--- src/rtl/sram_arbiter_ctrl.sv ---
// Two-port arbiter and sequencer for an async SRAM; all SRAM-side outputs are registered.
// Define SRAM_ARB_FIXED_PRIO_EN to give port 0 fixed priority instead of round robin.
module sram_arbiter_ctrl #(
    parameter int unsigned ADDR_WIDTH      = 18,
    parameter int unsigned DATA_WIDTH      = 16,
    parameter int unsigned RD_WAIT_CYCLES  = 2,
    parameter int unsigned WR_PULSE_CYCLES = 1
) (
    input  logic                  clk_i,
    input  logic                  resetb_i,
    input  logic                  req0_i,
    input  logic                  req1_i,
    input  logic                  we0_i,
    input  logic                  we1_i,
    input  logic [ADDR_WIDTH-1:0] addr0_i,
    input  logic [ADDR_WIDTH-1:0] addr1_i,
    input  logic [DATA_WIDTH-1:0] wdata0_i,
    input  logic [DATA_WIDTH-1:0] wdata1_i,
    output logic                  ack0_o,
    output logic                  ack1_o,
    output logic [DATA_WIDTH-1:0] rdata_o,
    output logic                  rvalid0_o,
    output logic                  rvalid1_o,
    output logic                  busy_o,
    output logic                  sram_ceb_o,
    output logic                  sram_web_o,
    output logic                  sram_oeb_o,
    output logic [ADDR_WIDTH-1:0] sram_addr_o,
    output logic [DATA_WIDTH-1:0] sram_dout_o,
    output logic                  sram_doe_o,
    input  logic [DATA_WIDTH-1:0] sram_din_i
);

    localparam logic [7:0] RdLast = 8'(RD_WAIT_CYCLES - 1);
    localparam logic [7:0] WrLast = 8'(WR_PULSE_CYCLES - 1);

    typedef enum logic [2:0] {
        StIdle,
        StWrSetup,
        StWrPulse,
        StWrHold,
        StRdWait,
        StRdCapt
    } state_e;

    state_e                state_q;
    logic [7:0]            cnt_q;
    logic                  port_q;
    logic                  ceb_q, web_q, oeb_q, doe_q;
    logic [ADDR_WIDTH-1:0] addr_q;
    logic [DATA_WIDTH-1:0] dout_q;
    logic [DATA_WIDTH-1:0] rdata_q;
    logic                  rvalid0_q, rvalid1_q;
`ifdef SRAM_ARB_FIXED_PRIO_EN
`else
    logic                  last_grant_q;
`endif

    logic                  gnt0, gnt1;
    logic                  sel_we;
    logic [ADDR_WIDTH-1:0] sel_addr;
    logic [DATA_WIDTH-1:0] sel_wdata;

    // Grant is combinational so ack lands in the IDLE cycle; held low while in reset.
    always_comb begin
        gnt0 = 1'b0;
        gnt1 = 1'b0;
        if (state_q == StIdle && resetb_i) begin
`ifdef SRAM_ARB_FIXED_PRIO_EN
            gnt0 = req0_i;
            gnt1 = req1_i && !req0_i;
`else
            if (req0_i && req1_i) begin
                gnt0 = last_grant_q;
                gnt1 = !last_grant_q;
            end else begin
                gnt0 = req0_i;
                gnt1 = req1_i;
            end
`endif
        end
    end

    always_comb begin
        sel_we    = gnt1 ? we1_i    : we0_i;
        sel_addr  = gnt1 ? addr1_i  : addr0_i;
        sel_wdata = gnt1 ? wdata1_i : wdata0_i;
    end

    always_ff @(posedge clk_i or negedge resetb_i) begin
        if (!resetb_i) begin
            state_q   <= StIdle;
            cnt_q     <= '0;
            port_q    <= 1'b0;
            ceb_q     <= 1'b1;
            web_q     <= 1'b1;
            oeb_q     <= 1'b1;
            doe_q     <= 1'b0;
            addr_q    <= '0;
            dout_q    <= '0;
            rdata_q   <= '0;
            rvalid0_q <= 1'b0;
            rvalid1_q <= 1'b0;
`ifdef SRAM_ARB_FIXED_PRIO_EN
`else
            last_grant_q <= 1'b1;
`endif
        end else begin
            rvalid0_q <= 1'b0;
            rvalid1_q <= 1'b0;
            unique case (state_q)
                StIdle: begin
                    if (gnt0 || gnt1) begin
                        port_q <= gnt1;
`ifdef SRAM_ARB_FIXED_PRIO_EN
`else
                        last_grant_q <= gnt1;
`endif
                        addr_q <= sel_addr;
                        ceb_q  <= 1'b0;
                        cnt_q  <= '0;
                        if (sel_we) begin
                            dout_q  <= sel_wdata;
                            doe_q   <= 1'b1;
                            state_q <= StWrSetup;
                        end else begin
                            oeb_q   <= 1'b0;
                            state_q <= StRdWait;
                        end
                    end
                end
                StWrSetup: begin
                    web_q   <= 1'b0;
                    cnt_q   <= '0;
                    state_q <= StWrPulse;
                end
                StWrPulse: begin
                    if (cnt_q == WrLast) begin
                        web_q   <= 1'b1;
                        state_q <= StWrHold;
                    end else begin
                        cnt_q <= cnt_q + 8'd1;
                    end
                end
                StWrHold: begin
                    ceb_q   <= 1'b1;
                    doe_q   <= 1'b0;
                    state_q <= StIdle;
                end
                StRdWait: begin
                    if (cnt_q == RdLast) begin
                        rdata_q   <= sram_din_i;
                        ceb_q     <= 1'b1;
                        oeb_q     <= 1'b1;
                        rvalid0_q <= !port_q;
                        rvalid1_q <= port_q;
                        state_q   <= StRdCapt;
                    end else begin
                        cnt_q <= cnt_q + 8'd1;
                    end
                end
                StRdCapt: begin
                    state_q <= StIdle;
                end
                default: begin
                    state_q <= StIdle;
                end
            endcase
        end
    end

    assign ack0_o      = gnt0;
    assign ack1_o      = gnt1;
    assign busy_o      = (state_q != StIdle);
    assign rdata_o     = rdata_q;
    assign rvalid0_o   = rvalid0_q;
    assign rvalid1_o   = rvalid1_q;
    assign sram_ceb_o  = ceb_q;
    assign sram_web_o  = web_q;
    assign sram_oeb_o  = oeb_q;
    assign sram_addr_o = addr_q;
    assign sram_dout_o = dout_q;
    assign sram_doe_o  = doe_q;

endmodule
--- config.mk ---
export PLATFORM = ihp-sg13g2
export DESIGN_NAME = sram_arbiter_ctrl
export DESIGN_NICKNAME = d
export VERILOG_FILES = /design/src/rtl/sram_arbiter_ctrl.sv
export SDC_FILE = /design/constraint.sdc
export NUM_CORES = 1
export LEC_CHECK = 0
export ABC_CLOCK_PERIOD_IN_PS = 1500
export BUFFER_PORTS_ARGS = -buffer_cell sg13g2_buf_2
export CORE_ASPECT_RATIO = 0.7
export CORE_MARGIN = 35
export CORE_UTILIZATION = 50
export DETAILED_ROUTE_END_ITERATION = 6
export PLACE_DENSITY = 0.82
export SYNTH_ARGS = -nofsm -noshare
export SYNTH_HDL_FRONTEND = slang
export SYNTH_SLANG_ARGS = --single-unit
--- constraint.sdc ---
create_clock -name clk_i -period 1.5 [get_ports clk_i]
set_input_delay 0.15 -clock clk_i [delete_from_list [all_inputs] [get_ports clk_i]]
set_output_delay 0.15 -clock clk_i [all_outputs]
set_load 0.1 [all_outputs]
# ---- Word-level counts from Yosys, hierarchy flattened
# Index checks and enable logic that the tools add are counted.
dict set report word_totals {
  elab_cells 79
  reg_bits 69
}
dict set report op_classes {
  addsub 1
  mux 31
  eq_ne 12
  n_reduce_logical 22
}
# operator count
set ops {}
lappend ops {{one-hot mux 8 bit (4 select lines)} 1}
lappend ops {{two-way mux 8 bit} 3}
lappend ops {{two-way mux 18 bit} 1}
lappend ops {{two-way mux 1 bit} 16}
lappend ops {{two-way mux 16 bit} 1}
lappend ops {{two-way mux 3 bit} 4}
lappend ops {{!= test 2 bit, second input constant} 6}
lappend ops {{one-hot mux 3 bit (4 select lines)} 1}
lappend ops {{AND reduction 3 bit} 4}
lappend ops {{adder 8 x 1 -> 8 bit, second input constant} 1}
lappend ops {{equality test 8 x 1 -> 1 bit, second input constant} 1}
lappend ops {{zero test 8 bit} 1}
lappend ops {{AND reduction 4 bit} 2}
lappend ops {{equality test 3 x 2 -> 1 bit, second input constant} 2}
lappend ops {{one-hot mux 1 bit (2 select lines)} 3}
lappend ops {{AND reduction 2 bit} 3}
lappend ops {{nonzero test 2 bit} 3}
lappend ops {{nonzero test 3 bit} 2}
lappend ops {{nonzero test 4 bit} 1}
lappend ops {{equality test 3 x 1 -> 1 bit, second input constant} 1}
lappend ops {{equality test 3 bit, second input constant} 1}
lappend ops {{zero test 3 bit} 1}
lappend ops {{one-hot mux 1 bit (3 select lines)} 1}
lappend ops {{logical AND 1 bit} 2}
lappend ops {{3 further kinds} 4}

# ---- Depth between registers and ports, before layout
# Gate-level depths: netlist of the first run.
dict set report depth {
  depth_word 7
  depth_mapped 9
}

# ---- Worst setup path before layout of the first run
# Ideal clock, no wire load.
dict set report synth_path {
  path_type {register -> register}
  startpoint {register state_q[2]}
  endpoint {register dout_q[10] (netlist: sram_dout_o[10])}
  path_slack_ns 0.256
  t_required_ns 1.376
  arrival_time_ns 1.120
  path_stages_with_launch 10
  setup_ns 0.124
  cell_sequence {dfrbpq_1 buf_8 nor3_2 inv_2 nor2_2 buf_8 nand2_2 buf_8 buf_16 mux2_1}
}
dict set report synth_between {
  elab_chain_len 5
}
# element line_no
set synth_lines {}
lappend synth_lines {{start: declaration} 46} ;# state_e state_q;
lappend synth_lines {{start signal: assignment} 92} ;# state_q <= StIdle;
lappend synth_lines {{start signal: assignment} 125} ;# state_q <= StWrSetup;
lappend synth_lines {{start signal: assignment} 128} ;# state_q <= StRdWait;
lappend synth_lines {{zero test 3 bit (*)} {68, 111}}
lappend synth_lines {{logical AND 1 bit} 68} ;# if (state_q == StIdle && resetb_i) begin
lappend synth_lines {{two-way mux 1 bit} 68}
lappend synth_lines {{two-way mux 1 bit / logical OR 1 bit (equally long branches)} {85, 113}}
lappend synth_lines {{AND reduction 3 bit (no line)} n/a}
lappend synth_lines {{end signal: assignment} 123} ;# dout_q <= sel_wdata;
lappend synth_lines {{end: declaration} 51} ;# logic [DATA_WIDTH-1:0] dout_q;
# Mark *: on every way between the ends. The rest lies on a longest branch, timed or not.
# A chain may end at the register's enable or synchronous reset.

# ---- Worst setup path after layout of the first run
dict set report layout_path {
  startpoint {register state_q[1]}
  endpoint {output ack0_o}
}
dict set report layout_between {
  elab_chain_len 3
}
# element line_no
set layout_lines {}
lappend layout_lines {{zero test 3 bit} 68}
lappend layout_lines {{logical AND 1 bit} 68}
lappend layout_lines {{two-way mux 1 bit} 68}
lappend layout_lines {{end: declaration} 19} ;# output logic ack0_o,
# No other way between the ends.

==> results.yml, run 1 <==
outcome:
  status: "finished, violations left"
  violations: "max-fanout violations"
synthesis:
  muxShareOfSynthArea_pct: 15.89
  synth-compound-area-share_pct: 7.771
  synth-seq-cells: 69
  synth-xor-area-share_pct: 0.6934
  synth_area_sq_mm: 0.006280
  synth_comb_area_leader: "multiplexers"
  yosysSeqAreaShare_pct: 53.83
  synthCells: 305
  syn_nets: 395
  avgSynthCellArea_sq_um: 20.59
  synth_cell_type_count: 33
  yosysWarningCount: 1
  synth-simple-area-share_pct: 14.48
  ys.flop_type: "dfrbpq_1"
power_and_ir_drop:
  p_sw_share_pct: 43.78
  leakagePower_nw: 307.4
  p_seq_share_pct: 39.4
  clockPowerShare_pct: 13.7
  powerDensity_mw_per_mm2: 1197
  p_switching_mw: 4.307
  irDropWorstVdd_mv: 10.29
  p_int_mw: 5.530
  comb_power_share_pct: 46.9
clock_network:
  clockBufferDepth: 2
  clock-sinks: 69
  cts.clk_slew.worst_paths_ps: 30
  cts_tree: "done"
  htreeDepth: 4
  cts-root-buf: "buf_4"
  cts_buffers: 17
  clk_latency_ps: 330
detailed_routing:
  first_pass_iters: 5
  vias: 2926
  drtIter0Drc: 168
  drt_drc_violations_left: 0
  viasPerCell: 5.715
  drt-total-wl_mm: 16.53
  post_drt_wl_per_cell_um: 32.28
  drtAntennaViolNets: 0
worst_hold_path:
  holdPathEnd: "rdata_o[12]$_DFFE_PN0P_"
  min_path_cells: 2
  hp-start: "sram_din_i[12]"
  min-delay-path-class: "in -> reg"
cells_and_area:
  seq_area_sq_mm: 0.003380
  num_antenna_cells: 0
  layout_commonest_cell: "buf_2"
  fillers: 579
  design_area_sq_mm: 0.008217
  layout.nets: 593
  final_cell_mix: "buf_2 (150), dfrbpq_1 (69), mux2_1 (55)"
  multi_input_area_sq_mm: 0.002440
  area_delta_synth_final_pct: 30.86
  drive_gt1_share_pct: 35.35
worst_setup_path:
  required_ps: 1350
  rrSetupSlack_ps: 140
  cp_max_fo: 7
  worst_setup_path_start_kind: "flop"
  crit_arrival_ps: 1230
  r2r-start: "state_q[1]$_DFFE_PN0P_"
  crit_type: "reg -> out"
  crit_path_end_kind: "output pin"
  r2r-end: "sram_dout_o[5]$_DFFE_PN0P_"
  worst_r2r_path_depth: 6
global_routing:
  grt_usage_pct: 6.501
  grt_pass1_vias: 3008
  grt_antenna_before_repair: 0
  grt_pass1_wl_mm: 23.64
  grt_max_degree: 17
  grt.overflow.total: 0
floorplan:
  num_rows: 24
  initial_utilization_pct: 51.87
  die_w_um: 203.9
  die_area_sq_mm: 0.03340
  core_area_sq_mm: 0.01211
  num_tap_cells: 0
  io_pins: 149
  die_y_um: 163.8
timing:
  rsz0062_at_grt: "false"
  clock_skew_ps: 3.620
  relSlewSlack_pct: 90.37
  drv_fanout: 1
  max_freq_ghz: 0.7222
  finalSetupViolations: 0
  tightest_slew_ps: 241.5
  finalHoldViolations: 0
  tns_ps: 0
  finalMaxSlewViolations: 0
  min_period_ps: 1385
  fin_crit_sh_pct: 92.32
placement:
  gp_congestion: 0.5848
  place_area_sq_mm: 0.007610
  io_buffers: 148
  place_hpwl_mm: 13.89
flow_run:
  max_cap_viol_count: 0
## power by group through the flow
stage	clock network, mW	registers (mW)	logic (mW)
2_1_floorplan	0	6.13	1.38
5_1_grt	1.46	3.94	4.81
4_1_cts	1.37	3.88	4.63
6_report	1.35	3.88	4.61
3_5_place_dp	0	3.91	4.61
3_3_place_gp	0	3.87	4.54
## final cells by class
cell class	count	area share, %
Inverter	11	0.7507
Multi-Input combinational cell	207	29.70
Clock inverter	11	0.7286
Timing Repair Buffer	197	22.92
Clock buffer	17	4.769
Sequential cell	69	41.13
## what timing repair did
item	CTS	global route
gates resized for setup	1	0
setup buffers	1	0
endpoints found under the hold margin	3	6
hold buffers	3	6
endpoints found under the setup margin	1	0
## flip-flops by register name, indices dropped and copies added, names as in the netlist
signal	flops
last_grant_q	1
cnt_q	8
state_q	3
sram_ceb_o	1
sram_doe_o	1
port_q	1
sram_oeb_o	1
sram_addr_o	18
sram_dout_o	16
rvalid0_o	1
rvalid1_o	1
sram_web_o	1
rdata_o	16
## cell families (layout without fill, tap and decap cells)
kind of cell,after synthesis,count (layout)
flops,69,69
xor+xnor,3,3
buf+inv,29,236
simple gates,97,97
compound gates,52,52
mux,55,55
## how the worst max path moves through the flow
stage                      startpoint                          end  slack, ps  depth (start not counted)
2_1_floorplan  state_q[2]$_DFFE_PN0P_  sram_dout_o[10]$_DFFE_PN0P_        260                          9
3_3_place_gp     cnt_q[2]$_DFFE_PN0P_      rdata_o[10]$_DFFE_PN0P_        180                          5
3_5_place_dp     cnt_q[2]$_DFFE_PN0P_       rdata_o[6]$_DFFE_PN0P_        150                          5
4_1_cts        state_q[1]$_DFFE_PN0P_                       ack0_o         90                          4
5_1_grt        state_q[1]$_DFFE_PN0P_                       ack0_o         40                          4
6_report       state_q[1]$_DFFE_PN0P_                       ack0_o        120                          4
## Yosys cell counts (4+ instances only)
master | number | share of area (%)
nand3_1 | 8 | 1.2
dfrbpq_1 | 69 | 54
nand2_1 | 5 | 0.58
o21ai_1 | 10 | 1.4
buf_8 | 9 | 3.4
nand2b_1 | 4 | 0.58
and2_1 | 4 | 0.58
mux2_1 | 55 | 16
buf_1 | 5 | 0.58
inv_1 | 10 | 0.87
nor2b_1 | 23 | 3.3
a21oi_1 | 37 | 5.3
nor2_1 | 28 | 3.2
nor3_1 | 5 | 0.72
## layer usage
metal / part of all wire (%) / track usage, % / wire length [um] / vias to the layer above
Metal1: - / - / - / 1515
Metal4: 1.2 / 0 / 191 / 0
Metal3: 44 / 10.27 / 7234 / 35
Metal2: 55 / 16.43 / 9101 / 1376
Metal5: 0 / 0 / 0 / -
## critical path: stages, from the launching register on
cell,delay (ps)
dfrbpq_1,240
nor3_2,130
buf_1,120
and4_1,270
buf_16,130
## through the flow
stage	util (%)	instances	power (mW)	hold slack (ps)	setup WS (ps)
detailed placement	62.86	474	8.512	264.8	153.3
finish	67.88	512	9.837	19.94	115.3
global route	67.88	512	10.22	0.6266	37.09
floorplan	-	305	7.505	247.0	256.2
global placement	62.86	474	8.414	259.8	176.9
CTS	67.07	506	9.888	0.3047	94.90
(Power assumes the default switching activity.)
==> run 2: changes to the inputs <==
==> constraint.sdc (replaced) <==
create_clock -name clk_i -period 1.5 [get_ports clk_i]
set_input_delay 0.15 -clock clk_i [delete_from_list [all_inputs] [get_ports clk_i]]
set_output_delay 0.15 -clock clk_i [all_outputs]
set_load 0.005 [all_outputs]
==> results.yml, run 2 (synthesis results as in run 1) <==
outcome:
  status: "finished, violations left"
  violations: "max-fanout violations"
clock_network:
  clockBufferDepth: 2
  cts_tree: "done"
  htreeDepth: 4
  clk_latency_ps: 330
  cts-root-buf: "buf_4"
  cts.clk_slew.worst_paths_ps: 30
  cts_buffers: 17
  clock-sinks: 69
placement:
  gp_congestion: 0.5861
  io_buffers: 148
  place_hpwl_mm: 13.83
power_and_ir_drop:
  comb_power_share_pct: 28.5
  powerDensity_mw_per_mm2: 893.5
  irDropWorstVdd_mv: 8.679
  p_seq_share_pct: 53.0
  p_sw_share_pct: 25.17
  p_int_mw: 5.479
  leakagePower_nw: 309.1
  p_switching_mw: 1.843
  clockPowerShare_pct: 18.5
floorplan:
  die_w_um: 203.9
  die_area_sq_mm: 0.03340
  core_area_sq_mm: 0.01211
  num_rows: 24
  io_pins: 149
  initial_utilization_pct: 51.87
  die_y_um: 163.8
  num_tap_cells: 0
flow_run:
  max_cap_viol_count: 0
timing:
  finalHoldViolations: 0
  clock_skew_ps: 5.443
  min_period_ps: 1415
  finalMaxSlewViolations: 0
  fin_crit_sh_pct: 94.33
  tightest_slew_ps: 234.6
  relSlewSlack_pct: 90.64
  drv_fanout: 1
  tns_ps: 0
  max_freq_ghz: 0.7067
  finalSetupViolations: 0
worst_setup_path:
  rrSetupSlack_ps: 100
  crit_path_end_kind: "output pin"
  worst_setup_path_start_kind: "flop"
  cp_max_fo: 8
  crit_type: "reg -> out"
  required_ps: 1350
  crit_arrival_ps: 1260
detailed_routing:
  viasPerCell: 5.650
  vias: 2938
  drt-total-wl_mm: 16.77
  drtIter0Drc: 194
  first_pass_iters: 4
  drt_drc_violations_left: 0
  drtAntennaViolNets: 0
  post_drt_wl_per_cell_um: 32.24
cells_and_area:
  layout_commonest_cell: "buf_2"
  largest_reg_flops: 18
  final_util_pct: 67.70
  area_delta_synth_final_pct: 30.51
  fillers: 562
  layout.nets: 601
  final_cell_mix: "buf_2 (151), dfrbpq_1 (69), mux2_1 (55)"
  num_antenna_cells: 0
  drive_gt1_share_pct: 34.23
global_routing:
  grt_max_degree: 17
  grt_pass1_vias: 3107
  grt_antenna_before_repair: 0
  grt.overflow.total: 0
  grt_usage_pct: 6.475
  grt_pass1_wl_mm: 23.54
worst_hold_path:
  min-delay-path-class: "in -> reg"
-- run 2: cell count changes in the layout (fill, tap and decap cells not counted) --
| cell | change |
|---|---|
| buf_1 | +9 |
| buf_8 | -1 |
| dlygate4sd3_1 | +2 |
| buf_16 | -2 |
| buf_2 | +1 |
| buf_4 | -1 |
-- run 2: worst max-delay path, stage by stage (launching register included) --
cell,delay (ps)
dfrbpq_1,230
nor3_2,130
and4_2,220
buf_2,130
buf_1,120
buf_2,100
-- run 2: path summary, 6_finish.rpt --
path,startpoint,end,cells after the start
setup / recovery,state_q[1]$_DFFE_PN0P_,ack1_o,5
hold / removal,sram_din_i[2],rdata_o[2]$_DFFE_PN0P_,2
setup reg to reg,cnt_q[2]$_DFFE_PN0P_,rdata_o[10]$_DFFE_PN0P_,5
hold reg to reg,port_q$_DFFE_PN0P_,rvalid1_o$_DFF_PN0_,1
max in group asynchronous,resetb_i,rdata_o[0]$_DFFE_PN0P_,4
min in group asynchronous,resetb_i,sram_addr_o[0]$_DFFE_PN0P_,1
-- run 2: area by class of cell --
class / count / area [sq um] / area share (%)
Timing Repair Buffer: 205 / 1862 / 22.71
Inverter: 11 / 61.69 / 0.7527
Multi-Input combinational cell: 207 / 2440 / 29.78
Clock buffer: 17 / 391.9 / 4.782
Sequential cell: 69 / 3380 / 41.24
Clock inverter: 11 / 59.88 / 0.7306
-- run 2: through the flow --
stage / total power, mW / area [sq um] / instances / hold WS, ps / setup slack, ps
final: 7.323 / 8196 / 520 / 15.45 / 85.06
after floorplan: 5.015 / 6280 / 305 / 247.0 / 366.2
after global routing: 7.672 / 8196 / 520 / -4.132 / -6.687
after detailed placement: 5.958 / 7533 / 477 / 261.2 / 131.0
after CTS: 7.345 / 8027 / 508 / 0.7906 / 66.95
after global placement: 5.863 / 7533 / 477 / 260.6 / 190.7
-- run 2: layer usage --
metal,vias up,routed length [um],global-route usage [%]
Metal5,-,13,0
Metal4,4,221,0
Metal3,51,7301,10.59
Metal2,1341,9228,15.90
Metal1,1542,-,-
-- run 2: power groups by stage --
stage	clock network (mW)	logic [mW]	registers, mW
final	1.35	2.09	3.88
after global routing	1.44	2.29	3.94
after CTS	1.37	2.09	3.88
after detailed placement	0	2.06	3.90
after global placement	0	2.00	3.87
after floorplan	0	1.17	3.85
-- run 2: timing repair --
action,4_1_cts,5_1_grt
hold buffers,2,9
endpoints found under the setup margin,1,1
setup buffers,1,3
hold endpoints to repair,2,9
pin swaps,1,2
gates resized for setup,1,0
==> run 3: changes to the inputs <==
--- a/config.mk
+++ b/config.mk
@@ -12,6 +12,7 @@
 export CORE_UTILIZATION = 50
 export DETAILED_ROUTE_END_ITERATION = 6
 export PLACE_DENSITY = 0.82
+export REMOVE_ABC_BUFFERS = 1
 export SYNTH_ARGS = -nofsm -noshare
 export SYNTH_HDL_FRONTEND = slang
 export SYNTH_SLANG_ARGS = --single-unit
==> results.yml, run 3 (synthesis results as in run 1) <==
outcome:
  status: "finished, violations left"
  violations: "max-fanout violations"
clock_network:
  htreeDepth: 4
  cts.clk_slew.worst_paths_ps: 30
  clockBufferDepth: 2
  cts-root-buf: "buf_4"
  clock-sinks: 69
  cts_buffers: 17
  clk_latency_ps: 330
  cts_tree: "done"
global_routing:
  grt_max_degree: 17
  grt.overflow.total: 0
  grt_antenna_before_repair: 0
  grt_usage_pct: 6.613
  grt_pass1_vias: 3087
  grt_pass1_wl_mm: 23.99
timing:
  rsz0062_at_grt: "false"
  min_period_ps: 1358
  clock_skew_ps: 5.192
  tns_ps: 0
  relSlewSlack_pct: 89.26
  finalMaxSlewViolations: 0
  finalSetupViolations: 0
  tightest_slew_ps: 269.2
  finalHoldViolations: 0
  holdWs_ps: 20.69
  max_freq_ghz: 0.7362
  fin_crit_sh_pct: 90.56
  drv_fanout: 1
floorplan:
  num_tap_cells: 0
  core_area_sq_mm: 0.01211
  die_w_um: 203.9
  initial_utilization_pct: 51.87
  num_rows: 24
  die_y_um: 163.8
  die_area_sq_mm: 0.03340
  io_pins: 149
worst_hold_path:
  min-delay-path-class: "in -> async"
cells_and_area:
  area_delta_synth_final_pct: 32.25
  design_area_sq_mm: 0.008305
  num_antenna_cells: 0
  drive_gt1_share_pct: 35.07
  layout_commonest_cell: "buf_2"
  final_cell_mix: "buf_2 (149), dfrbpq_1 (69), mux2_1 (55)"
  largest_reg_flops: 18
  layout.nets: 600
placement:
  place_area_sq_mm: 0.007631
  io_buffers: 148
  gp_congestion: 0.5871
  place_hpwl_mm: 13.81
detailed_routing:
  drt_drc_violations_left: 0
  wl_metal2_mm: 8.682
  vias: 2901
  wl_metal4_um: 415
  drt-total-wl_mm: 16.76
  drtIter0Drc: 213
  viasPerCell: 5.590
  post_drt_wl_per_cell_um: 32.29
  metal3WireLength_mm: 7.639
  drtAntennaViolNets: 0
  top_layer: "Metal5"
  first_pass_iters: 4
worst_setup_path:
  path_cells: "nor3_2 -> and4_2 -> buf_1 -> buf_4 -> buf_1 -> nor2b_1 -> a21oi_1 -> a21oi_1"
  setup.worst_path.start: "state_q[1]$_DFFE_PN0P_"
  cp_slowest_cell: "and4_2"
  cp_max_fo: 8
  cp_num_buf_inv: 3
  required_ps: 1700
  r2r-start: "state_q[1]$_DFFE_PN0P_"
  crit_path_end_kind: "flop"
  worst_setup_path_start_kind: "flop"
  crit_type: "reg -> reg"
  crit_arrival_ps: 1560
  path_delay_family: "buffers and inverters"
  slowest_delay_ps: 230
power_and_ir_drop:
  powerDensity_mw_per_mm2: 886.6
  irDropWorstVdd_mv: 9.435
  leakagePower_nw: 303.8
flow_run:
  max_cap_viol_count: 0
## run 3: cell types whose count changed in the layout (fill, tap and decap cells not counted), sizes merged
cell / before / now
dlygate4sd3: 11 / 13
buf: 211 / 208
## run 3: per-stage QoR
stage / total power [mW] / util [%] / std cells / setup WS [ps]
2_1_floorplan: 4.828 / - / 287 / -187.9
3_3_place_gp: 5.922 / 63.04 / 477 / 233.0
3_5_place_dp: 6.026 / 63.04 / 477 / 170.6
4_1_cts: 7.411 / 67.46 / 510 / 29.00
5_1_grt: 7.732 / 68.60 / 519 / 28.93
6_report: 7.363 / 68.60 / 519 / 141.6
## run 3: layout make-up
cell class                 instances  area, sq um
multi-input combinational        207         2440
sequential                        69         3380
inverter                          11        61.69
clock inverter                    11        59.88
fill                             561         3801
clock buffer                      17        391.9
timing repair buffer             204         1970
## run 3: report_power, final
part           switching [mW]  internal (mW)  total (mW)
Clock                   0.525          0.825        1.35
Sequential              0.308           3.58        3.89
Combinational            1.02           1.11        2.13
## run 3: worst reg2reg max path, stage by stage (launching register included)
cell      delay [ps]
dfrbpq_1         210
nor3_2           130
and4_2           230
buf_1            190
buf_4            180
buf_1            100
nor2b_1           50
a21oi_1           70
a21oi_1           80
## run 3: worst paths after layout
| check | endpoint | slack, ps | cells past startpoint |
|---|---|---|---|
| max | sram_addr_o[1]$_DFFE_PN0P_ | 140 | 8 |
| min | sram_addr_o[15]$_DFFE_PN0P_ | 20 | 1 |
| max reg2reg | sram_addr_o[1]$_DFFE_PN0P_ | 140 | 8 |
| min reg2reg | rvalid1_o$_DFF_PN0_ | 270 | 1 |
| max in group asynchronous | sram_dout_o[2]$_DFFE_PN0P_ | 620 | 5 |
| min in group clk_i | rdata_o[14]$_DFFE_PN0P_ | 20 | 2 |
## run 3: routing by layer
layer / up-vias / track usage (%)
Metal5: - / 0
Metal4: 3 / 0
Metal3: 55 / 10.66
Metal2: 1308 / 16.44
Metal1: 1535 / -
## run 3: what timing repair did
action,4_1_cts,5_1_grt
setup endpoints to repair,1,1
pin swaps,0,1
hold buffers,5,8
hold endpoints to repair,5,8
setup buffers,0,1
resized for setup,1,0
